The PDK used here is ASAP7 with modified .lib files: the timing, capacitance and power values were changed, while the .lef, .gds and wire RC files are unchanged. All results below are for the modified .lib, and differ from what the original PDK gives.

[config.mk]
export PLATFORM = asap7
export DESIGN_NAME = ping_pong_ctrl_n
export DESIGN_NICKNAME = d
export VERILOG_FILES = /design/src/rtl/ping_pong_ctrl_n.sv
export SDC_FILE = /design/constraint.sdc
export NUM_CORES = 1
export LEC_CHECK = 0
export ABC_CLOCK_PERIOD_IN_PS = 315
export BUFFER_PORTS_ARGS = -buffer_cell BUFx2_ASAP7_75t_R
export CORE_MARGIN = 0.5
export CORE_UTILIZATION = 45
export CORNER = TC
export DETAILED_ROUTE_END_ITERATION = 12
export PLACE_DENSITY = 0.71
export SETUP_SLACK_MARGIN = 15.0
export SYNTH_ARGS = -nofsm -noshare
export SYNTH_HDL_FRONTEND = slang
export SYNTH_SLANG_ARGS = --single-unit
export TC_NLDM_LIB_FILES = /design/modified/asap7sc7p5t_AO_RVT_TT_nldm_211120.lib /design/modified/asap7sc7p5t_INVBUF_RVT_TT_nldm_220122.lib /design/modified/asap7sc7p5t_OA_RVT_TT_nldm_211120.lib /design/modified/asap7sc7p5t_SIMPLE_RVT_TT_nldm_211120.lib /design/modified/asap7sc7p5t_SEQ_RVT_TT_nldm_220123.lib
[constraint.sdc]
# times in ps, capacitances in fF
create_clock -name clk -period 315 [get_ports clk]
set_input_delay 31.5 -clock clk [delete_from_list [all_inputs] [get_ports clk]]
set_output_delay 31.5 -clock clk [all_outputs]
set_load 0.5 [all_outputs]
[src/rtl/ping_pong_ctrl_n.sv]
// North ping-pong buffer sequencer: fills one bank from the producer
// while the consumer drains the other, with a registered read stream.
module ping_pong_ctrl_n #(
  parameter int TOTAL_MODULES = 3,
  parameter int COL_X = 16,
  parameter int TOTAL_INPUT_W = 2,
  localparam int DEPTH = COL_X * TOTAL_INPUT_W,
  localparam int ADDR_WIDTH = $clog2(DEPTH),
  localparam int SLICE_W =
    (TOTAL_MODULES > 1) ? $clog2(TOTAL_MODULES) : 1
) (
  input  logic                  clk,
  input  logic                  rst_n,
  input  logic                  clear,
  input  logic                  in_valid,
  output logic                  in_ready,
  input  logic                  out_ready,
  output logic                  out_valid,
  output logic                  out_last,
  output logic                  out_bank_sel,
  output logic [SLICE_W-1:0]    slicing_idx,
  output logic                  bank0_ena,
  output logic                  bank0_wea,
  output logic [ADDR_WIDTH-1:0] bank0_addra,
  output logic                  bank1_ena,
  output logic                  bank1_wea,
  output logic [ADDR_WIDTH-1:0] bank1_addra,
  output logic [1:0]            bank_full,
  output logic                  frame_done
);

  typedef enum logic [1:0] {
    EMPTY, FILLING, FULL, DRAINING
  } bank_e;

  localparam logic [ADDR_WIDTH-1:0] LAST =
    ADDR_WIDTH'(DEPTH - 1);
  localparam logic [SLICE_W-1:0] SLICE_LAST =
    SLICE_W'(TOTAL_MODULES - 1);

  bank_e st_q [2];
  bank_e st_d [2];

  logic                  wr_bank_q, wr_bank_d;
  logic                  rd_bank_q, rd_bank_d;
  logic                  rd_exh_q, rd_exh_d;
  logic [ADDR_WIDTH-1:0] wr_addr_q, wr_addr_d;
  logic [ADDR_WIDTH-1:0] rd_addr_q, rd_addr_d;
  logic [SLICE_W-1:0]    slice_q, slice_d;
  logic                  ov_q, ov_d;
  logic                  ol_q, ol_d;
  logic                  sel_q, sel_d;

  logic wr_ok, rd_ok;
  logic wr_go, rd_go, rel;
  logic wr_last, rd_last;

  always_comb begin
    wr_ok = (st_q[wr_bank_q] == EMPTY) ||
            (st_q[wr_bank_q] == FILLING);
    rd_ok = (st_q[rd_bank_q] == FULL) ||
            (st_q[rd_bank_q] == DRAINING);
  end

  // in_ready depends on registered state only
  assign in_ready = rst_n & ~clear & wr_ok;
  assign wr_go    = in_valid & in_ready;
  assign rd_go    = rst_n & ~clear & rd_ok & ~rd_exh_q &
                    (~ov_q | out_ready);
  // release waits for consumption: a write_first
  // write would otherwise clobber the held douta
  assign rel      = ov_q & out_ready & ol_q;
  assign wr_last  = (wr_addr_q == LAST);
  assign rd_last  = (rd_addr_q == LAST);

  always_comb begin
    st_d[0]   = st_q[0];
    st_d[1]   = st_q[1];
    wr_bank_d = wr_bank_q;
    rd_bank_d = rd_bank_q;
    rd_exh_d  = rd_exh_q;
    wr_addr_d = wr_addr_q;
    rd_addr_d = rd_addr_q;
    slice_d   = slice_q;
    ov_d      = ov_q;
    ol_d      = ol_q;
    sel_d     = sel_q;

    if (wr_go) begin
      st_d[wr_bank_q] = wr_last ? FULL : FILLING;
      wr_addr_d = wr_last ? '0 : wr_addr_q + 1'b1;
      if (wr_last) begin
        wr_bank_d = ~wr_bank_q;
        slice_d = (slice_q == SLICE_LAST) ?
                  '0 : slice_q + 1'b1;
      end
    end

    if (rd_go) begin
      st_d[rd_bank_q] = DRAINING;
      rd_addr_d = rd_last ? '0 : rd_addr_q + 1'b1;
      rd_exh_d  = rd_last;
      ov_d      = 1'b1;
      ol_d      = rd_last;
      sel_d     = rd_bank_q;
    end else if (out_ready) begin
      ov_d = 1'b0;
      ol_d = 1'b0;
    end

    if (rel) begin
      st_d[rd_bank_q] = EMPTY;
      rd_bank_d = ~rd_bank_q;
      rd_addr_d = '0;
      rd_exh_d  = 1'b0;
    end
  end

  always_ff @(posedge clk or negedge rst_n) begin
    if (!rst_n) begin
      st_q[0]   <= EMPTY;
      st_q[1]   <= EMPTY;
      wr_bank_q <= 1'b0;
      rd_bank_q <= 1'b0;
      rd_exh_q  <= 1'b0;
      wr_addr_q <= '0;
      rd_addr_q <= '0;
      slice_q   <= '0;
      ov_q      <= 1'b0;
      ol_q      <= 1'b0;
      sel_q     <= 1'b0;
    end else if (clear) begin
      st_q[0]   <= EMPTY;
      st_q[1]   <= EMPTY;
      wr_bank_q <= 1'b0;
      rd_bank_q <= 1'b0;
      rd_exh_q  <= 1'b0;
      wr_addr_q <= '0;
      rd_addr_q <= '0;
      slice_q   <= '0;
      ov_q      <= 1'b0;
      ol_q      <= 1'b0;
      sel_q     <= 1'b0;
    end else begin
      st_q[0]   <= st_d[0];
      st_q[1]   <= st_d[1];
      wr_bank_q <= wr_bank_d;
      rd_bank_q <= rd_bank_d;
      rd_exh_q  <= rd_exh_d;
      wr_addr_q <= wr_addr_d;
      rd_addr_q <= rd_addr_d;
      slice_q   <= slice_d;
      ov_q      <= ov_d;
      ol_q      <= ol_d;
      sel_q     <= sel_d;
    end
  end

  always_comb begin
    bank0_ena   = 1'b0;
    bank0_wea   = 1'b0;
    bank0_addra = '0;
    bank1_ena   = 1'b0;
    bank1_wea   = 1'b0;
    bank1_addra = '0;
    unique case (1'b1)
      wr_go & ~wr_bank_q: begin
        bank0_ena   = 1'b1;
        bank0_wea   = 1'b1;
        bank0_addra = wr_addr_q;
      end
      wr_go & wr_bank_q: begin
        bank1_ena   = 1'b1;
        bank1_wea   = 1'b1;
        bank1_addra = wr_addr_q;
      end
      default: ;
    endcase
    // wr and rd never target the same bank
    unique case (1'b1)
      rd_go & ~rd_bank_q: begin
        bank0_ena   = 1'b1;
        bank0_addra = rd_addr_q;
      end
      rd_go & rd_bank_q: begin
        bank1_ena   = 1'b1;
        bank1_addra = rd_addr_q;
      end
      default: ;
    endcase
  end

  assign out_valid    = ov_q;
  assign out_last     = ol_q;
  assign out_bank_sel = sel_q;
  assign slicing_idx  = slice_q;
  assign frame_done   = rel;
  assign bank_full[0] = (st_q[0] == FULL) || (st_q[0] == DRAINING);
  assign bank_full[1] = (st_q[1] == FULL) || (st_q[1] == DRAINING);

  a_rd_bank_no_write: assert property (
    @(posedge clk) disable iff (!rst_n)
    ov_q |-> !(rd_bank_q ? (bank1_ena & bank1_wea)
                         : (bank0_ena & bank0_wea)));

  a_one_bank_written: assert property (
    @(posedge clk) disable iff (!rst_n)
    !(bank0_wea & bank1_wea));

endmodule

[asap7_excerpts/config.mk]
# Excerpt of asap7/config.mk
# The design's config.mk overrides what is set with ?=.
export DONT_USE_CELLS          = *x1p*_ASAP7* *xp*_ASAP7*
export DONT_USE_CELLS          += SDF* ICG*
export IO_PLACER_H             ?= M4
export IO_PLACER_V             ?= M5
export MIN_ROUTING_LAYER       ?= M2
export MIN_CLK_ROUTING_LAYER   ?= M4
export MAX_ROUTING_LAYER       ?= M7
[asap7_excerpts/tech.lef]
# Excerpt of asap7/lef/asap7_tech_1x_201209.lef
LAYER M1
  TYPE ROUTING ;
  DIRECTION VERTICAL ;
  PITCH 0.036 ;
  WIDTH 0.018 ;
END M1
LAYER M2
  TYPE ROUTING ;
  DIRECTION HORIZONTAL ;
  WIDTH 0.018 ;
  PITCH 0.045 0.036 ;
END M2
LAYER M3
  TYPE ROUTING ;
  DIRECTION VERTICAL ;
  PITCH 0.036 ;
  WIDTH 0.018 ;
END M3
LAYER M4
  TYPE ROUTING ;
  DIRECTION HORIZONTAL ;
  PITCH 0.048 ;
  WIDTH 0.024 ;
END M4
LAYER M5
  TYPE ROUTING ;
  DIRECTION VERTICAL ;
  PITCH 0.048 ;
  WIDTH 0.024 ;
END M5
LAYER M6
  TYPE ROUTING ;
  DIRECTION HORIZONTAL ;
  PITCH 0.064 ;
  WIDTH 0.032 ;
END M6
LAYER M7
  TYPE ROUTING ;
  DIRECTION VERTICAL ;
  PITCH 0.064 ;
  WIDTH 0.032 ;
  TYPE ROUTING ;
  DIRECTION VERTICAL ;
END M7
# Excerpt of asap7/lef/asap7sc7p5t_28_R_1x_220121a.lef
SITE asap7sc7p5t
  CLASS CORE ;
  SIZE 0.054 BY 0.270 ;
END asap7sc7p5t
[asap7_excerpts/setRC.tcl]
# Excerpt of asap7/setRC.tcl
# kohm/um and fF/um, for estimates until the routed wires are extracted.
set_layer_rc -layer M2 -resistance 4.62311E-02 -capacitance 1.84542E-01
set_layer_rc -layer M3 -resistance 3.63251E-02 -capacitance 1.53955E-01
set_layer_rc -layer M4 -resistance 2.03083E-02 -capacitance 1.89434E-01
set_layer_rc -layer M5 -resistance 1.93005E-02 -capacitance 1.71593E-01
set_layer_rc -layer M6 -resistance 1.18619E-02 -capacitance 1.76146E-01
set_layer_rc -layer M7 -resistance 1.25311E-02 -capacitance 1.47030E-01
set_wire_rc -signal -resistance 3.23151E-02 -capacitance 1.73323E-01
set_wire_rc -clock -resistance 5.13971E-02 -capacitance 1.44549E-01
[asap7_excerpts/modified/cells.lib]
/* modified .lib: these are not the original PDK's values */
/* An excerpt, not the whole library; the values are the modified ones that the flow read. It holds,
   for a selection of cell families, the type with the most total area after synthesis of the first
   run. It also covers part of the worst setup path after layout of the first run. Delay tables are
   given for some arcs of that path, cut to the rows and columns near its slews and loads. Where
   several tables fit an arc's edges, the slowest sets its delay; tables that set no delay on this
   path are left out. The other tables are samples, cut to their first index points. Units and
   nominal conditions, the same in each file, are given once. Other cells, attributes and tables are
   omitted. */
/* /design/modified/asap7sc7p5t_AO_RVT_TT_nldm_211120.lib (modified) */
library (asap7sc7p5t_AO_RVT_TT_nldm_211120) {
  delay_model : table_lookup;
  capacitive_load_unit (1,ff);
  leakage_power_unit : "1pW";
  time_unit : "1ps";
  voltage_unit : "1V";
  nom_voltage : 0.7;
  lu_table_template (delay_template_7x7_x1) {
    variable_1 : input_net_transition;
    variable_2 : total_output_net_capacitance;
  }
  cell (AO31x2_ASAP7_75t_R) {
    area : 0.23328;
    leakage_power () {
      value : 225.469;
    }
    pin (Y) {
      direction : output;
      function : "(A1 * A2 * A3) + (B)";
      timing () {
        related_pin : "A1";
        timing_sense : positive_unate;
        timing_type : combinational;
        cell_rise (delay_template_7x7_x1) {
          index_1 ("5, 10, 20");
          index_2 ("1.44, 2.88");
          values ( \
            "21.1929, 24.9743", \
            "22.5801, 26.3538", \
            "25.6676, 29.4372" \
          );
        }
      }
    }
    pin (A1) {
      direction : input;
      capacitance : 0.908199;
      rise_capacitance : 0.898294;
      fall_capacitance : 0.908199;
    }
    pin (A2) {
      direction : input;
      capacitance : 0.845371;
      rise_capacitance : 0.845371;
      fall_capacitance : 0.843772;
    }
    pin (A3) {
      direction : input;
      capacitance : 0.836933;
      rise_capacitance : 0.836933;
      fall_capacitance : 0.834604;
    }
    pin (B) {
      direction : input;
      capacitance : 0.747655;
      rise_capacitance : 0.747655;
      fall_capacitance : 0.746648;
    }
  }
}
/* /design/modified/asap7sc7p5t_INVBUF_RVT_TT_nldm_220122.lib (modified) */
library (asap7sc7p5t_INVBUF_RVT_TT_nldm_211120) {
  lu_table_template (delay_template_7x7_x1) {
    variable_1 : input_net_transition;
    variable_2 : total_output_net_capacitance;
  }
  cell (BUFx2_ASAP7_75t_R) {
    area : 0.0729;
    leakage_power () {
      value : 73.67;
    }
    pin (Y) {
      direction : output;
      function : "A";
      timing () {
        related_pin : "A";
        timing_sense : positive_unate;
        timing_type : combinational;
        cell_rise (delay_template_7x7_x1) {
          index_1 ("40, 80");
          index_2 ("1.44, 2.88");
          values ( \
            "25.6951, 28.8672", \
            "32.5272, 35.7938" \
          );
        }
      }
    }
    pin (A) {
      direction : input;
      capacitance : 0.507565;
      rise_capacitance : 0.507565;
      fall_capacitance : 0.507518;
    }
  }
  cell (INVx1_ASAP7_75t_R) {
    area : 0.04374;
    leakage_power () {
      value : 54.2283;
    }
    pin (Y) {
      direction : output;
      function : "!A";
      timing () {
        related_pin : "A";
        timing_sense : negative_unate;
        timing_type : combinational;
        cell_rise (delay_template_7x7_x1) {
          index_1 ("5, 10");
          index_2 ("0.72, 1.44");
          values ( \
            "7.32158, 10.4317", \
            "9.22132, 12.3129" \
          );
        }
      }
    }
    pin (A) {
      direction : input;
      capacitance : 0.539337;
      rise_capacitance : 0.539337;
      fall_capacitance : 0.539093;
    }
  }
}
/* /design/modified/asap7sc7p5t_OA_RVT_TT_nldm_211120.lib (modified) */
library (asap7sc7p5t_OA_RVT_TT_nldm_211120) {
  lu_table_template (delay_template_7x7_x1) {
    variable_1 : input_net_transition;
    variable_2 : total_output_net_capacitance;
  }
  power_lut_template (power_template_7x7_x1) {
    variable_1 : input_transition_time;
    variable_2 : total_output_net_capacitance;
  }
  cell (OAI22x1_ASAP7_75t_R) {
    area : 0.1458;
    leakage_power () {
      value : 153.071;
    }
    pin (Y) {
      direction : output;
      function : "(!A1 * !A2) + (!B1 * !B2)";
      timing () {
        related_pin : "B1";
        timing_sense : negative_unate;
        timing_type : combinational;
        when : "(A1 * A2 * !B2)";
        cell_rise (delay_template_7x7_x1) {
          index_1 ("10, 20, 40");
          index_2 ("0.72, 1.44");
          values ( \
            "17.4119, 21.0826", \
            "20.7324, 24.4879", \
            "25.8934, 30.3355" \
          );
        }
      }
      internal_power () {
        related_pin : "B2";
        when : "(!A1 * A2 * !B1)";
        rise_power (power_template_7x7_x1) {
          index_1 ("5, 10");
          index_2 ("0.72, 1.44");
          values ( \
            "0.685355, 0.686852", \
            "0.674506, 0.674767" \
          );
        }
      }
    }
    pin (A1) {
      direction : input;
      capacitance : 1.24151;
      rise_capacitance : 1.2229;
      fall_capacitance : 1.24151;
    }
    pin (A2) {
      direction : input;
      capacitance : 1.40151;
      rise_capacitance : 1.40151;
      fall_capacitance : 1.3993;
    }
    pin (B1) {
      direction : input;
      capacitance : 1.13535;
      rise_capacitance : 1.1334;
      fall_capacitance : 1.13535;
    }
    pin (B2) {
      direction : input;
      capacitance : 1.30128;
      rise_capacitance : 1.30128;
      fall_capacitance : 1.28331;
    }
  }
}
/* /design/modified/asap7sc7p5t_SIMPLE_RVT_TT_nldm_211120.lib (modified) */
library (asap7sc7p5t_SIMPLE_RVT_TT_nldm_211120) {
  lu_table_template (delay_template_7x7_x1) {
    variable_1 : input_net_transition;
    variable_2 : total_output_net_capacitance;
  }
  power_lut_template (power_template_7x7_x1) {
    variable_1 : input_transition_time;
    variable_2 : total_output_net_capacitance;
  }
  cell (AND3x2_ASAP7_75t_R) {
    area : 0.10206;
    leakage_power () {
      value : 78.1529;
    }
    pin (Y) {
      direction : output;
      function : "(A * B * C)";
      timing () {
        related_pin : "A";
        timing_sense : positive_unate;
        timing_type : combinational;
        cell_rise (delay_template_7x7_x1) {
          index_1 ("5, 10, 20");
          index_2 ("1.44, 2.88");
          values ( \
            "42.227, 48.8782", \
            "44.3095, 51.1233", \
            "48.7813, 55.3907" \
          );
        }
      }
    }
    pin (A) {
      direction : input;
      capacitance : 0.684931;
      rise_capacitance : 0.683433;
      fall_capacitance : 0.684931;
    }
    pin (B) {
      direction : input;
      capacitance : 0.638934;
      rise_capacitance : 0.638934;
      fall_capacitance : 0.625668;
    }
    pin (C) {
      direction : input;
      capacitance : 0.677572;
      rise_capacitance : 0.677572;
      fall_capacitance : 0.663365;
    }
  }
  cell (NAND2x1_ASAP7_75t_R) {
    area : 0.08748;
    leakage_power () {
      value : 77.5502;
    }
    pin (Y) {
      direction : output;
      function : "(!A) + (!B)";
      timing () {
        related_pin : "A";
        timing_sense : negative_unate;
        timing_type : combinational;
        cell_rise (delay_template_7x7_x1) {
          index_1 ("5, 10");
          index_2 ("0.72, 1.44");
          values ( \
            "10.896, 14.0084", \
            "12.6971, 15.9117" \
          );
        }
      }
    }
    pin (A) {
      direction : input;
      capacitance : 0.970379;
      rise_capacitance : 0.970379;
      fall_capacitance : 0.934892;
    }
    pin (B) {
      direction : input;
      capacitance : 0.970524;
      rise_capacitance : 0.969066;
      fall_capacitance : 0.970524;
    }
  }
  cell (NOR2x1_ASAP7_75t_R) {
    area : 0.08748;
    leakage_power () {
      value : 55.8027;
    }
    pin (Y) {
      direction : output;
      function : "(!A * !B)";
      timing () {
        related_pin : "B";
        timing_sense : negative_unate;
        timing_type : combinational;
        cell_fall (delay_template_7x7_x1) {
          index_1 ("20, 40, 80");
          index_2 ("0.72, 1.44");
          values ( \
            "17.7568, 22.5478", \
            "23.223, 29.7531", \
            "30.6864, 39.46" \
          );
        }
      }
    }
    pin (A) {
      direction : input;
      capacitance : 0.86117;
      rise_capacitance : 0.828819;
      fall_capacitance : 0.86117;
    }
    pin (B) {
      direction : input;
      capacitance : 0.874775;
      rise_capacitance : 0.874775;
      fall_capacitance : 0.872651;
    }
  }
  cell (OR3x1_ASAP7_75t_R) {
    area : 0.08748;
    leakage_power () {
      value : 56.3083;
    }
    pin (Y) {
      direction : output;
      function : "(A) + (B) + (C)";
      internal_power () {
        related_pin : "C";
        rise_power (power_template_7x7_x1) {
          index_1 ("5, 10, 20");
          index_2 ("0.72, 1.44, 2.88");
          values ( \
            "0.102394, 0.106678, 0.110375", \
            "0.098619, 0.102823, 0.10719", \
            "0.0946895, 0.0979771, 0.10157" \
          );
        }
      }
    }
    pin (A) {
      direction : input;
      capacitance : 0.473207;
      rise_capacitance : 0.473207;
      fall_capacitance : 0.47153;
    }
    pin (B) {
      direction : input;
      capacitance : 0.44245;
      rise_capacitance : 0.433394;
      fall_capacitance : 0.44245;
    }
    pin (C) {
      direction : input;
      capacitance : 0.442678;
      rise_capacitance : 0.432778;
      fall_capacitance : 0.442678;
    }
  }
  cell (OR3x2_ASAP7_75t_R) {
    area : 0.10206;
    pin (Y) {
      direction : output;
      function : "(A) + (B) + (C)";
      timing () {
        related_pin : "C";
        timing_sense : positive_unate;
        timing_type : combinational;
        cell_fall (delay_template_7x7_x1) {
          index_1 ("20, 40, 80");
          index_2 ("5.76, 11.52, 23.04");
          values ( \
            "44.5699, 54.6338, 72.6219", \
            "48.0871, 58.0977, 76.0911", \
            "53.9111, 64.1424, 82.2109" \
          );
        }
      }
    }
    pin (A) {
      direction : input;
      capacitance : 0.473168;
      rise_capacitance : 0.473168;
      fall_capacitance : 0.472574;
    }
    pin (B) {
      direction : input;
      capacitance : 0.44089;
      rise_capacitance : 0.431793;
      fall_capacitance : 0.44089;
    }
    pin (C) {
      direction : input;
      capacitance : 0.464376;
      rise_capacitance : 0.455116;
      fall_capacitance : 0.464376;
    }
  }
  cell (OR4x1_ASAP7_75t_R) {
    area : 0.10206;
    pin (Y) {
      direction : output;
      function : "(A) + (B) + (C) + (D)";
      timing () {
        related_pin : "A";
        timing_sense : positive_unate;
        timing_type : combinational;
        cell_fall (delay_template_7x7_x1) {
          index_1 ("10, 20, 40");
          index_2 ("0.72, 1.44, 2.88");
          values ( \
            "29.6154, 33.3188, 39.3345", \
            "31.7359, 35.4475, 41.4393", \
            "36.9526, 40.6379, 46.5828" \
          );
        }
      }
    }
    pin (A) {
      direction : input;
      capacitance : 0.47694;
      rise_capacitance : 0.47694;
      fall_capacitance : 0.473998;
    }
    pin (B) {
      direction : input;
      capacitance : 0.441484;
      rise_capacitance : 0.432859;
      fall_capacitance : 0.441484;
    }
    pin (C) {
      direction : input;
      capacitance : 0.438222;
      rise_capacitance : 0.429623;
      fall_capacitance : 0.438222;
    }
    pin (D) {
      direction : input;
      capacitance : 0.453786;
      rise_capacitance : 0.443834;
      fall_capacitance : 0.453786;
    }
  }
  cell (TIEHIx1_ASAP7_75t_R) {
    area : 0.04374;
    leakage_power () {
      value : 0.438416;
    }
    pin (H) {
      direction : output;
      function : "1";
    }
  }
  cell (XNOR2x2_ASAP7_75t_R) {
    area : 0.16038;
    leakage_power () {
      value : 205.787;
    }
    pin (Y) {
      direction : output;
      function : "(A * B) + (!A * !B)";
      timing () {
        related_pin : "A";
        timing_sense : positive_unate;
        timing_type : combinational;
        when : "B";
        cell_rise (delay_template_7x7_x1) {
          index_1 ("5, 10");
          index_2 ("1.44, 2.88, 5.76");
          values ( \
            "27.4832, 32.1214, 40.0867", \
            "28.9323, 33.5699, 41.5367" \
          );
        }
      }
    }
    pin (A) {
      direction : input;
      capacitance : 0.739218;
      rise_capacitance : 0.735979;
      fall_capacitance : 0.739218;
    }
    pin (B) {
      direction : input;
      capacitance : 0.714664;
      rise_capacitance : 0.714664;
      fall_capacitance : 0.635185;
    }
  }
}
/* /design/modified/asap7sc7p5t_SEQ_RVT_TT_nldm_220123.lib (modified) */
library (asap7sc7p5t_SEQ_RVT_TT_nldm_220123) {
  lu_table_template (delay_template_7x7) {
    variable_1 : input_net_transition;
    variable_2 : total_output_net_capacitance;
  }
  power_lut_template (passive_power_template_7x1) {
    variable_1 : input_transition_time;
  }
  cell (DFFASRHQNx1_ASAP7_75t_R) {
    area : 0.37908;
    leakage_power () {
      value : 196.217;
    }
    pin (QN) {
      direction : output;
      function : "IQN";
      timing () {
        related_pin : "CLK";
        timing_sense : non_unate;
        timing_type : rising_edge;
        cell_rise (delay_template_7x7) {
          index_1 ("10, 20, 40");
          index_2 ("0.72, 1.44, 2.88");
          values ( \
            "49.3, 54.1219, 62.0593", \
            "52.4205, 57.2585, 65.1873", \
            "57.609, 62.4323, 70.3712" \
          );
        }
      }
    }
    pin (CLK) {
      direction : input;
      capacitance : 0.421238;
      rise_capacitance : 0.421238;
      fall_capacitance : 0.419597;
      internal_power () {
        when : "(!D * !RESETN * !SETN * !QN)";
        rise_power (passive_power_template_7x1) {
          index_1 ("5, 10");
          values ( \
            "0.427222, 0.422573" \
          );
        }
      }
    }
    pin (D) {
      direction : input;
      capacitance : 0.511128;
      rise_capacitance : 0.511128;
      fall_capacitance : 0.508467;
    }
    pin (RESETN) {
      direction : input;
      capacitance : 0.673209;
      rise_capacitance : 0.673209;
      fall_capacitance : 0.670965;
    }
    pin (SETN) {
      direction : input;
      capacitance : 0.9823;
      rise_capacitance : 0.980288;
      fall_capacitance : 0.9823;
    }
    ff (IQN,IQNN) {
      clear : "!SETN";
      clocked_on : "CLK";
      next_state : "!D";
      preset : "!RESETN";
    }
  }
}
(results with the modified .lib)
Yosys cells after proc, flatten, opt, wreduce, memory -nomap -nowiden
Cells that the tools add are included. Widths: inputs -> output; s select.

Flip-flop bits (word level): 22. Latch bits: 0. Memory bits (writable): 0. Bits in read-only memories: 0. Input port bits: 5. Memories: 0.

Add/subtract/negate cells: 3. $mul: 0. Divide/modulo/power cells: 0. Magnitude comparators: 4. Equality and inequality tests: 10. Shifts and indexed selects: 0. Mux-type cells: 50. Bitwise operators: 23. Reduce and logical (&&, ||, !) cells: 14.

Operators with widths (count): $mux 5 (11); $mux 2 (13); $mux 1 (19); $mux 4 (4); $eq 2x2->1 const B (7); $and 1x1->1 (12); $add 5x1->5 const B (2); $eq 5x5->1 const B (2); $reduce_bool 2->1 (4); $reduce_bool 3->1 (2); $not 1->1 (5); $and 4x4->4 (1); $bwmux 4 (1); $demux 2 s1 (2); $ge 2x2->1 const B (2); $logic_or 1x1->1 (4); $lt 2x1->1 const B (2); $not 1->2 (2); $not 4->4 (1); $or 4x4->4 (1); $add 2x1->2 const B (1); $eq 2x1->1 const B (1); $logic_and 1x1->1 (2); $logic_not 2->1 (1); other kinds (2) (2).

Longest topological paths before layout
Gate-level depths: netlist of the first run.

Word-level depth: 14. Depth in mapped cells: 5. Mapped depth without buffers: 4.

Least setup slack after synthesis of the first run
Ideal clock, no wire load.

Kind: reg2reg. From: reg wr_addr_q[3]. To: reg st_q[1] (netlist bit). Library setup time: 20.8 ps. Arrival time: 231.8 ps. Slack: 62.4 ps. Stages on the path, launching flop included: 5. Cells stage by stage: DFFASRHQNx1 > OR4x2 > NOR2x2 > AND4x1 > OA211x2.

Longest elaborated chain between the ends: 9.

RTL lines: from (decl) (line 47) `logic [ADDR_WIDTH-1:0] wr_addr_q, wr_addr_d;`; from (signal assigned) (line 150) `wr_addr_q <= wr_addr_d;`; $eq 5x5->1 * (line 73) `assign wr_last = (wr_addr_q == LAST);`; $mux 2 * (line 90) `st_d[wr_bank_q] = wr_last ? FULL : FILLING;`; $bwmux 4 * (line 90); $mux 4 * (line 89) `if (wr_go) begin`; $or 4x4->4 (no source line); $mux 4 * (line 99) `if (rd_go) begin`; $and 4x4->4 (no source line); $mux 4 * (line 111) `if (rel) begin`; $mux 4 * (line 132) `end else if (clear) begin`; to (decl) (line 41) `bank_e st_q [2];`.

Every way passes the cells marked *; elsewhere a longest branch is shown, timed or not. A chain may end at the register's enable or synchronous reset.

Worst setup path in the final report of the first run
From: reg ov_q (netlist: out_valid). To: out bank1_addra[1].

Longest elaborated chain between the ends: 5.

RTL lines: from (decl) (line 50) `logic ov_q, ov_d;`; from (signal assigned) (line 153) `ov_q <= ov_d;`; $not 1->1 (line 69) `(~ov_q | out_ready);`; $or 1x1->1 (line 69); $and 1x1->1 (line 68) `assign rd_go = rst_n & ~clear & rd_ok & ~rd_exh_q &`; $and 1x1->1 (line 185) `rd_go & rd_bank_q: begin`; $mux 5 (line 180) `unique case (1'b1)`; to (decl) (line 27) `output logic [ADDR_WIDTH-1:0] bank1_addra,`.

Every way passes these cells.

Use of the excerpt's cells after synthesis of the first run
Cells by type: DFFASRHQNx1 (count 20, area 7.582 um2); OAI22x1 (count 10, area 1.458 um2); OR3x1 (count 13, area 1.137 um2); INVx1 (count 22, area 0.962 um2); AO31x2 (count 4, area 0.933 um2); BUFx2 (count 11, area 0.802 um2); NOR2x1 (count 8, area 0.700 um2); AND3x2 (count 5, area 0.510 um2); OR4x1 (count 4, area 0.408 um2); NAND2x1 (count 4, area 0.350 um2); XNOR2x2 (count 1, area 0.160 um2); TIEHIx1 (count 1, area 0.044 um2); other types (22) (count 54, area 5.803 um2); all cells (count 157, area 20.849 um2).

Slew, load and delay along the final worst setup path of the first run
Loads are pin plus wire capacitance. Wire resistance can move a delay away from a plain table lookup.

Kind: reg2out. Clock arrival at the launching flip-flop: 42.5 ps.

Arcs: DFFASRHQNx1 (timing arc CLK->QN, transitions rise->rise, wire delay to the input 0.0 ps, input transition 29.7 ps, output load 1.76 fF, cell delay 61.5 ps, arrival at the output 104.0 ps); NOR2x1 (timing arc B->Y, transitions rise->fall, wire delay to the input 0.2 ps, input transition 27.4 ps, output load 0.73 fF, cell delay 19.9 ps, arrival at the output 124.0 ps); OR4x1 (timing arc A->Y, transitions fall->fall, wire delay to the input 0.1 ps, input transition 19.0 ps, output load 2.03 fF, cell delay 37.6 ps, arrival at the output 161.6 ps); OR3x2 (timing arc C->Y, transitions fall->fall, wire delay to the input 0.2 ps, input transition 21.8 ps, output load 8.23 fF, cell delay 48.1 ps, arrival at the output 210.0 ps); OAI22x1 (timing arc B1->Y, transitions fall->rise, wire delay to the input 1.6 ps, input transition 37.5 ps, output load 0.85 fF, cell delay 26.0 ps, arrival at the output 237.5 ps); BUFx2 (timing arc A->Y, transitions rise->rise, wire delay to the input 0.1 ps, input transition 40.7 ps, output load 0.86 fF, cell delay 24.5 ps, arrival at the output 262.1 ps).

Arrival time: 262.2 ps. Data required time: 283.5 ps. Slack: 21.3 ps.

(results with the modified .lib)
==> results.toml, run 1 <==
[placed_design]
dp_hpwl_um = 330
place.gp.congestion = 0.481
place_ws_ps = 37.3
portBuffers = 27

[clock_network]
clock_sinks = 20
clkLatencyLatePin_ps = 43
cts_buffers = 3
clk_path_buf_depth = 2
cts_tree = "done"
cts.reportedPaths.clkPinSlew_ps = 30
cts_root_buf = "BUFx2"
cts_max_level = 1

[die]
rows = 25
die_h_um = 7.81
dieArea_sq_um = 60.9
die_w_um = 7.81
start_util_pct = 45.8
coreArea_sq_um = 45.6
io_pins = 28

[critical_path]
cpPeakStageDelay_ps = 61
cp-end-kind = "output port"
cpLargestDelayFamily = "simple AND/OR/NAND/NOR gates"
r2r-start = "out_valid$_DFFE_PN0P_"
crit_slowest_cell = "DFFASRHQNx1"
critical_path.cell_chain = "NOR2x1, OR4x1, OR3x2, OAI22x1, BUFx2"
critical_path.n_buffers_inverters = 1
worstPathArrival_ps = 262
cp-startpoint = "out_valid$_DFFE_PN0P_"
rr_worst_depth = 5
required_ps = 284
critical_path_class = "reg -> out"
critPathLaunchType = "flop"
critPathMaxFanout = 7
r2r_setup_slack_ps = 43
reg2reg_to = "rd_addr_q[1]$_DFFE_PN0P_"

[timing]
final.period_utilization_pct = 93.3
grt_setup_unrepaired = "no"
max_freq_mhz = 3400
worstMarginPinSlew_ps = 98.7
fin_ws_ps = 21.3
slew_viol_final = 0
setup_viol = 0
layout_min_cycle_time_ps = 294
clock_skew_ps = 3.90
tns_ps = 0
hold_viol_final = 0
slew_headroom_pct = 69.2

[synthesis]
syn_avg_cell_area_sq_um = 0.133
yosysMostFrequentCell = "INVx1"
synthTopCellsByArea = "DFFASRHQNx1 (36%), OAI22x1 (7.0%), OR3x1 (5.5%)"
yosys_register_bits = 20
yosysTopAreaCell = "DFFASRHQNx1"
synthDominantCellAreaShare_pct = 36.4
yosys-top-cells-count = "INVx1 (22), DFFASRHQNx1 (20), OR3x1 (13)"
synth_warnings = 1
synth_ff_type = "DFFASRHQNx1"
netlist_area_sq_um = 20.8
synthArstFlopShare_pct = 100
yosysUniqueCellTypes = 34
syn_inst = 157
ys_seq_area_share_pct = 36.4

[hold_path]
hold_end = "rd_exh_q$_DFFE_PN0P_"
hold_class = "in -> reg"
worstHoldStart = "clear"
hold_depth = 2

[routing]
drcViolationCount = 0
routedWlPerCell_um = 1.66
vias_per_cell = 6.43
drtAntennaViolNets = 0
vias = 1632
drtIter0Drc = 56
wl_um = 422
wl_m3_um = 221
wl_m2_um = 156
first_pass_iters = 3
route.m4.wl_um = 34

[global_route]
grt_max_degree = 16
grt_overflow_total = 0
grt_pass1_vias = 1569
grt_pass1_wl_um = 705
groute.usage.overall_pct = 9.28

[flow_run]
max_cap_violations = 0

[cells_and_area]
nets = 211
multi_input_area_sq_um = 10.9
diodes = 0
drive_gt1_share_pct = 38.2
n_fill_cell = 232
area_delta_synth_final_pct = 21.1
ff_latch_area_sq_um = 7.58

[power]
total_leakage_power_uw = 0.0138
power_density_nw_per_um2 = 4840
vdd.ir_drop.worst_mv = 1.29

[outcome]
status = "finished, final reports clean"
-- registers in the layout (all words and copies together), names as in the netlist --
register,count
slicing_idx,2
out_bank_sel,1
rd_addr_q,5
out_valid,1
out_last,1
wr_addr_q,5
wr_bank_q,1
rd_exh_q,1
rd_bank_q,1
st_q,2
-- how the worst max path moves through the flow --
stage                                    to  slack, ps  cells after the start
final                        bank1_addra[1]         21                      5
after global routing         bank1_addra[2]         15                      5
after CTS                          in_ready         22                      4
after detailed placement  st_q[1]$_DFF_PN0_         37                      4
after global placement    st_q[1]$_DFF_PN0_         44                      4
after floorplan           st_q[1]$_DFF_PN0_         62                      4
-- kinds of logic after synthesis --
kind of cell	after synthesis	share of synthesized area (%)
and+or+nand+nor	60	28.5
buffers and inverters	40	11.4
AOI/OAI and AO/OA	35	22.7
DFF	20	36.4
xor gates and xnor gates	1	0.769
other	1	0.210
-- cells in the final DEF (no fill, tap or decap), drive strengths merged --
cell	count
BUF	43
INV	25
DFFASRHQN	20
TIEHI	20
OR3	13
AO21	11
AND3	11
OAI22	10
NOR2	10
OR4	7
AND4	5
AND2	4
NAND2	4
AO31	4
AOI21	3
AND5	3
OR2	2
AOI211	2
OAI21	2
OR5	1
OA211	1
AOI221	1
XNOR2	1
AO32	1
-- power breakdown --
part | switching (uW) | internal (uW) | total, uW | leakage, uW
sequential | 0.145 | 65.1 | 65.2 | 0.00191
clock | 20.9 | 18.1 | 39.0 | 0.000111
combinational | 9.83 | 8.19 | 18.0 | 0.0118
-- per-layer routing --
metal / vias to the layer above / share of wire, % / GRT usage [%]
M7: - / 0 / 0
M6: 0 / 0 / 0
M5: 0 / 2.4 / 2.13
M4: 13 / 8.1 / 1.62
M3: 102 / 52 / 20.2
M2: 897 / 37 / 20.9
M1: 620 / - / -
-- timing repair --
action / 4_1_cts / 5_1_grt
hold endpoints to repair: 6 / 0
pin swaps: 2 / 2
setup endpoints to repair: 13 / 8
hold buffers: 2 / 0
resized for setup: 4 / 0
setup buffers: 3 / 1
-- per-stage QoR --
step / power, uW / hold WS [ps] / cells / area, sq um / util (%)
floorplan: 78.5 / 11.8 / 176 / 21.7 / -
global placement: 84.0 / 34.7 / 245 / 24.5 / 53.7
detailed placement: 84.3 / 34.4 / 245 / 24.5 / 53.7
CTS: 122 / 2.22 / 253 / 25.2 / 55.2
global route: 125 / 1.82 / 254 / 25.3 / 55.4
finish: 122 / 1.93 / 254 / 25.3 / 55.4
-- cell type report --
cell class                      count  share of cell area, %
Multi-Input combinational cell     96                   43.2
Sequential cell                    20                   30.0
Timing Repair Buffer               40                   12.2
Tap cell                           50                   5.77
Inverter                           25                   4.50
Tie cell                           20                   3.46
Clock buffer                        3                  0.866
Power figures use the tool's default switching activity.
==> run 2: changes to the inputs <==
--- a/config.mk
+++ b/config.mk
@@ -11,6 +11,7 @@
 export CORE_UTILIZATION = 45
 export CORNER = TC
 export DETAILED_ROUTE_END_ITERATION = 12
+export MAX_ROUTING_LAYER = M5
 export PLACE_DENSITY = 0.71
 export SETUP_SLACK_MARGIN = 15.0
 export SYNTH_ARGS = -nofsm -noshare
(results with the modified .lib)
==> results.toml, run 2 (synthesis gave the netlist of run 1 again) <==
[routing]
vias_per_cell = 6.37
routedWlPerCell_um = 1.63
drcViolationCount = 0
drtIter0Drc = 32
first_pass_iters = 2
wl_um = 419
drtAntennaViolNets = 0
vias = 1637

[clock_network]
clkLatencyLatePin_ps = 43
cts_max_level = 1
clk_path_buf_depth = 2
cts_buffers = 3
cts.reportedPaths.clkPinSlew_ps = 31
cts_root_buf = "BUFx2"
cts_tree = "done"
clock_sinks = 20

[cells_and_area]
n_fill_cell = 236
area_delta_synth_final_pct = 22.9
final_cells = 257
fin_util_pct = 56.2
nets = 213
final_common_cell = "BUFx2"
drive_gt1_share_pct = 39.1
largestRegisters = "rd_addr_q (5), wr_addr_q (5)"
diodes = 0
final_cell_mix = "BUFx2 (31), INVx1 (22), DFFASRHQNx1 (20), TIEHIx1 (20), BUFx3 (14)"

[critical_path]
critPathLaunchType = "flop"
worstPathArrival_ps = 270
critical_path_class = "reg -> out"
r2r-start = "out_valid$_DFFE_PN0P_"
r2r_setup_slack_ps = 30
required_ps = 284
reg2reg_to = "rd_bank_q$_DFFE_PN0P_"
critPathMaxFanout = 7
cp-end-kind = "output port"
rr_worst_depth = 6

[timing]
slew_headroom_pct = 69.9
worstMarginPinSlew_ps = 96.3
setup_viol = 0
clock_skew_ps = 3.53
slew_viol_final = 0
grt_setup_unrepaired = "yes"
tns_ps = 0
fin_ws_ps = 13.2
layout_min_cycle_time_ps = 302
final.period_utilization_pct = 95.8
max_freq_mhz = 3310
hold_viol_final = 0

[global_route]
grt_max_degree = 16
grt_pass1_vias = 1530
grt_pass1_wl_um = 674
grt_overflow_total = 0
groute.usage.overall_pct = 11.5

[placed_design]
place_ws_ps = 35.7
portBuffers = 27
place.gp.congestion = 0.526
dp_hpwl_um = 314
post-place-cells = 245

[hold_path]
worstHoldStart = "clear"
hold_end = "rd_exh_q$_DFFE_PN0P_"
hold_depth = 2
hold_class = "in -> reg"

[power]
vdd.ir_drop.worst_mv = 1.41
power_density_nw_per_um2 = 5570
finalPower_uw = 143
total_leakage_power_uw = 0.0142

[die]
io_pins = 28
coreArea_sq_um = 45.6
die_h_um = 7.81
start_util_pct = 45.8
die_w_um = 7.81
dieArea_sq_um = 60.9
rows = 25

[flow_run]
max_cap_violations = 0

[outcome]
status = "finished, final reports clean"
run 2: cell types whose count changed in the layout (fill, tap and decap cells not counted), sizes merged:
cell,previous run,this run
BUF,43,46
run 2: layer usage:
metal	part of all wire (%)	track usage, %	vias up	wire length, um
M1	-	-	625	-
M2	36	19.7	894	152
M3	53	19.2	106	221
M4	8.6	1.62	12	36
M5	1.9	2.43	0	8
M6	0	-	0	0
M7	0	-	-	0
run 2: stage by stage:
| stage | hold slack, ps | cell area (sq um) |
|---|---|---|
| floorplan | 11.8 | 21.7 |
| detailed placement | 34.1 | 24.5 |
| finish | 1.51 | 25.6 |
| global placement | 34.8 | 24.5 |
| global route | 0.251 | 25.6 |
| CTS | 1.54 | 25.3 |
run 2: how the worst max path moves through the flow:
stage	from	end	slack (ps)	depth (start not counted)
5_1_grt	out_valid$_DFFE_PN0P_	bank1_addra[2]	8	5
6_report	out_valid$_DFFE_PN0P_	bank1_addra[2]	13	5
3_3_place_gp	wr_bank_q$_DFFE_PN0P_	st_q[1]$_DFF_PN0_	44	4
2_1_floorplan	wr_addr_q[3]$_DFFE_PN0P_	st_q[1]$_DFF_PN0_	62	4
3_5_place_dp	wr_bank_q$_DFFE_PN0P_	st_q[1]$_DFF_PN0_	36	4
4_1_cts	out_valid$_DFFE_PN0P_	bank1_addra[2]	16	5
run 2: repair_timing:
action	CTS	global route
pin swaps	2	6
endpoints found under the hold margin	6	0
resized for setup	4	1
setup buffers	2	4
hold buffers	2	0
gates cloned	0	0
endpoints found under the setup margin	13	11
run 2: where the power goes:
group / switching, uW / total (uW) / internal [uW] / leakage (uW)
clock: 22.5 / 59.5 / 37.1 / 0.000239
sequential: 0.140 / 65.2 / 65.0 / 0.00191
combinational: 9.79 / 18.0 / 8.21 / 0.0120
run 2: area by class of cell:
| class | count | area (sq um) | area share (%) |
|---|---|---|---|
| Inverter | 25 | 1.14 | 4.44 |
| Tie cell | 20 | 0.875 | 3.41 |
| Multi-Input combinational cell | 96 | 10.9 | 42.6 |
| Timing Repair Buffer | 42 | 3.27 | 12.7 |
| Tap cell | 50 | 1.46 | 5.69 |
| Clock buffer | 4 | 0.394 | 1.54 |
| Sequential cell | 20 | 7.58 | 29.6 |
run 2: worst max-delay path: stages (launching register included):
cell and delay [ps]:
DFFASRHQNx1 61, NOR2x1 18, OR4x1 44, OR3x2 49
OAI22x1 30, BUFx3 23
==> run 3: changes to the inputs <==
--- a/config.mk
+++ b/config.mk
@@ -13,6 +13,7 @@
 export DETAILED_ROUTE_END_ITERATION = 12
 export MAX_ROUTING_LAYER = M5
 export PLACE_DENSITY = 0.71
+export REMOVE_ABC_BUFFERS = 1
 export SETUP_SLACK_MARGIN = 15.0
 export SYNTH_ARGS = -nofsm -noshare
 export SYNTH_HDL_FRONTEND = slang
(results with the modified .lib)
==> results.toml, run 3 (synthesis gave the netlist of run 1 again) <==
[global_route]
grt_max_degree = 15
grt_pass1_vias = 1498
groute.usage.overall_pct = 11.5
grt_busiest_layer = "M2"
use_m4_pct = 1.33
grt_overflow_total = 0
grtUsagem3_pct = 18.9
grt_pass1_wl_um = 661
use_m2_pct = 19.3

[clock_network]
clkLatencyLatePin_ps = 41
cts_root_buf = "BUFx2"
cts_buffers = 3
clock_sinks = 20
cts_tree = "done"
cts_max_level = 1
clk_path_buf_depth = 2
cts.reportedPaths.clkPinSlew_ps = 28

[power]
power_density_nw_per_um2 = 4780
vdd.ir_drop.worst_mv = 1.48
total_leakage_power_uw = 0.0141
finalPower_uw = 122

[timing]
clock_skew_ps = 3.23
layout_min_cycle_time_ps = 299
hold_viol_final = 0
tns_ps = 0
setup_viol = 0
slew_viol_final = 0
grt_setup_unrepaired = "yes"
max_freq_mhz = 3340
whs_ps = 12.3
slew_headroom_pct = 69.9
worstMarginPinSlew_ps = 96.5
final.period_utilization_pct = 95.0

[critical_path]
cpPeakStageDelay_ps = 60
critical_path_class = "reg -> out"
required_ps = 284
crit_slowest_cell = "DFFASRHQNx1"
critPathMaxFanout = 7
worstPathArrival_ps = 268
critPathLaunchType = "flop"
cpLargestDelayFamily = "simple AND/OR/NAND/NOR gates"
critical_path.n_buffers_inverters = 1
critical_path.cell_chain = "NOR2x1, OR4x1, OR3x2, OAI22x1, BUFx3"
cp-end-kind = "output port"

[cells_and_area]
drive_gt1_share_pct = 39.1
diodes = 0
area_delta_synth_final_pct = 22.4
final_common_cell = "BUFx2"
largestRegisters = "rd_addr_q (5), wr_addr_q (5)"
nets = 214
final_cell_mix = "BUFx2 (31), INVx1 (22), DFFASRHQNx1 (20), TIEHIx1 (20), BUFx3 (15)"

[hold_path]
hold_class = "in -> async"

[routing]
routedWlPerCell_um = 1.62
vias = 1641
drtIter0Drc = 41
vias_per_cell = 6.39
wl_um = 416
drtAntennaViolNets = 0
first_pass_iters = 4
drcViolationCount = 0

[flow_run]
max_cap_violations = 0

[placed_design]
portBuffers = 27
place.gp.congestion = 0.547
dp_hpwl_um = 313

[die]
rows = 25
coreArea_sq_um = 45.6
die_h_um = 7.81
start_util_pct = 45.8
dieArea_sq_um = 60.9
io_pins = 28
die_w_um = 7.81

[outcome]
status = "finished, final reports clean"
[run 3: changes by cell type in the layout (fill, tap and decap cells not counted)]
| cell | before | now |
|---|---|---|
| BUFx8 | 1 | 0 |
| BUFx3 | 14 | 15 |
[run 3: worst paths after layout]
check,start,slack (ps),cells after the start,endpoint
hold / removal,rst_n,12,3,rd_addr_q[4]$_DFFE_PN0P_
min in group clk,out_ready,21,3,out_last$_DFFE_PN0P_
max in group asynchronous,rst_n,276,3,wr_addr_q[2]$_DFFE_PN0P_
setup / recovery,out_valid$_DFFE_PN0P_,16,5,bank1_addra[0]
hold reg to reg,rd_exh_q$_DFFE_PN0P_,64,1,rd_exh_q$_DFFE_PN0P_
setup reg to reg,out_valid$_DFFE_PN0P_,33,6,rd_bank_q$_DFFE_PN0P_
[run 3: cell type report]
type,count,area (sq um)
clock buffer,3,0.219
fill,248,20.0
inverter,25,1.14
multi-input combinational,96,10.9
sequential,20,7.58
tap,50,1.46
tie,20,0.875
timing repair buffer,43,3.35
[run 3: power breakdown]
group,switching (uW),leakage [uW],internal (uW),total [uW]
combinational,9.75,0.0121,8.58,18.3
clock,20.4,0.000111,18.1,38.5
sequential,0.148,0.00191,65.1,65.2
[run 3: through the flow]
step                std cells  utilization, %  setup WS, ps  area [sq um]
detailed placement        245            53.7          37.0          24.5
floorplan                 161               -          51.4          20.4
finish                    257            56.0          15.7          25.5
CTS                       252            55.0          15.7          25.1
global placement          245            53.7          41.3          24.5
global route              257            56.0          8.92          25.5
[run 3: worst min-delay path: stages]
cell   delay, ps
BUFx2         12
BUFx2         19
BUFx2         18
[run 3: layer usage]
metal  wire, um  vias to the layer above
M2          150                      916
M5           14                        0
M3          220                       83
M6            0                        0
M1            -                      626
M4           29                       16
M7            0                        -
[run 3: repair_timing]
| action | 4_1_cts | 5_1_grt |
|---|---|---|
| hold endpoints to repair | 1 | 0 |
| pin swaps | 2 | 5 |
| setup buffers | 2 | 5 |
| endpoints found under the setup margin | 13 | 11 |
| hold buffers | 2 | 0 |
| resized for setup | 4 | 1 |
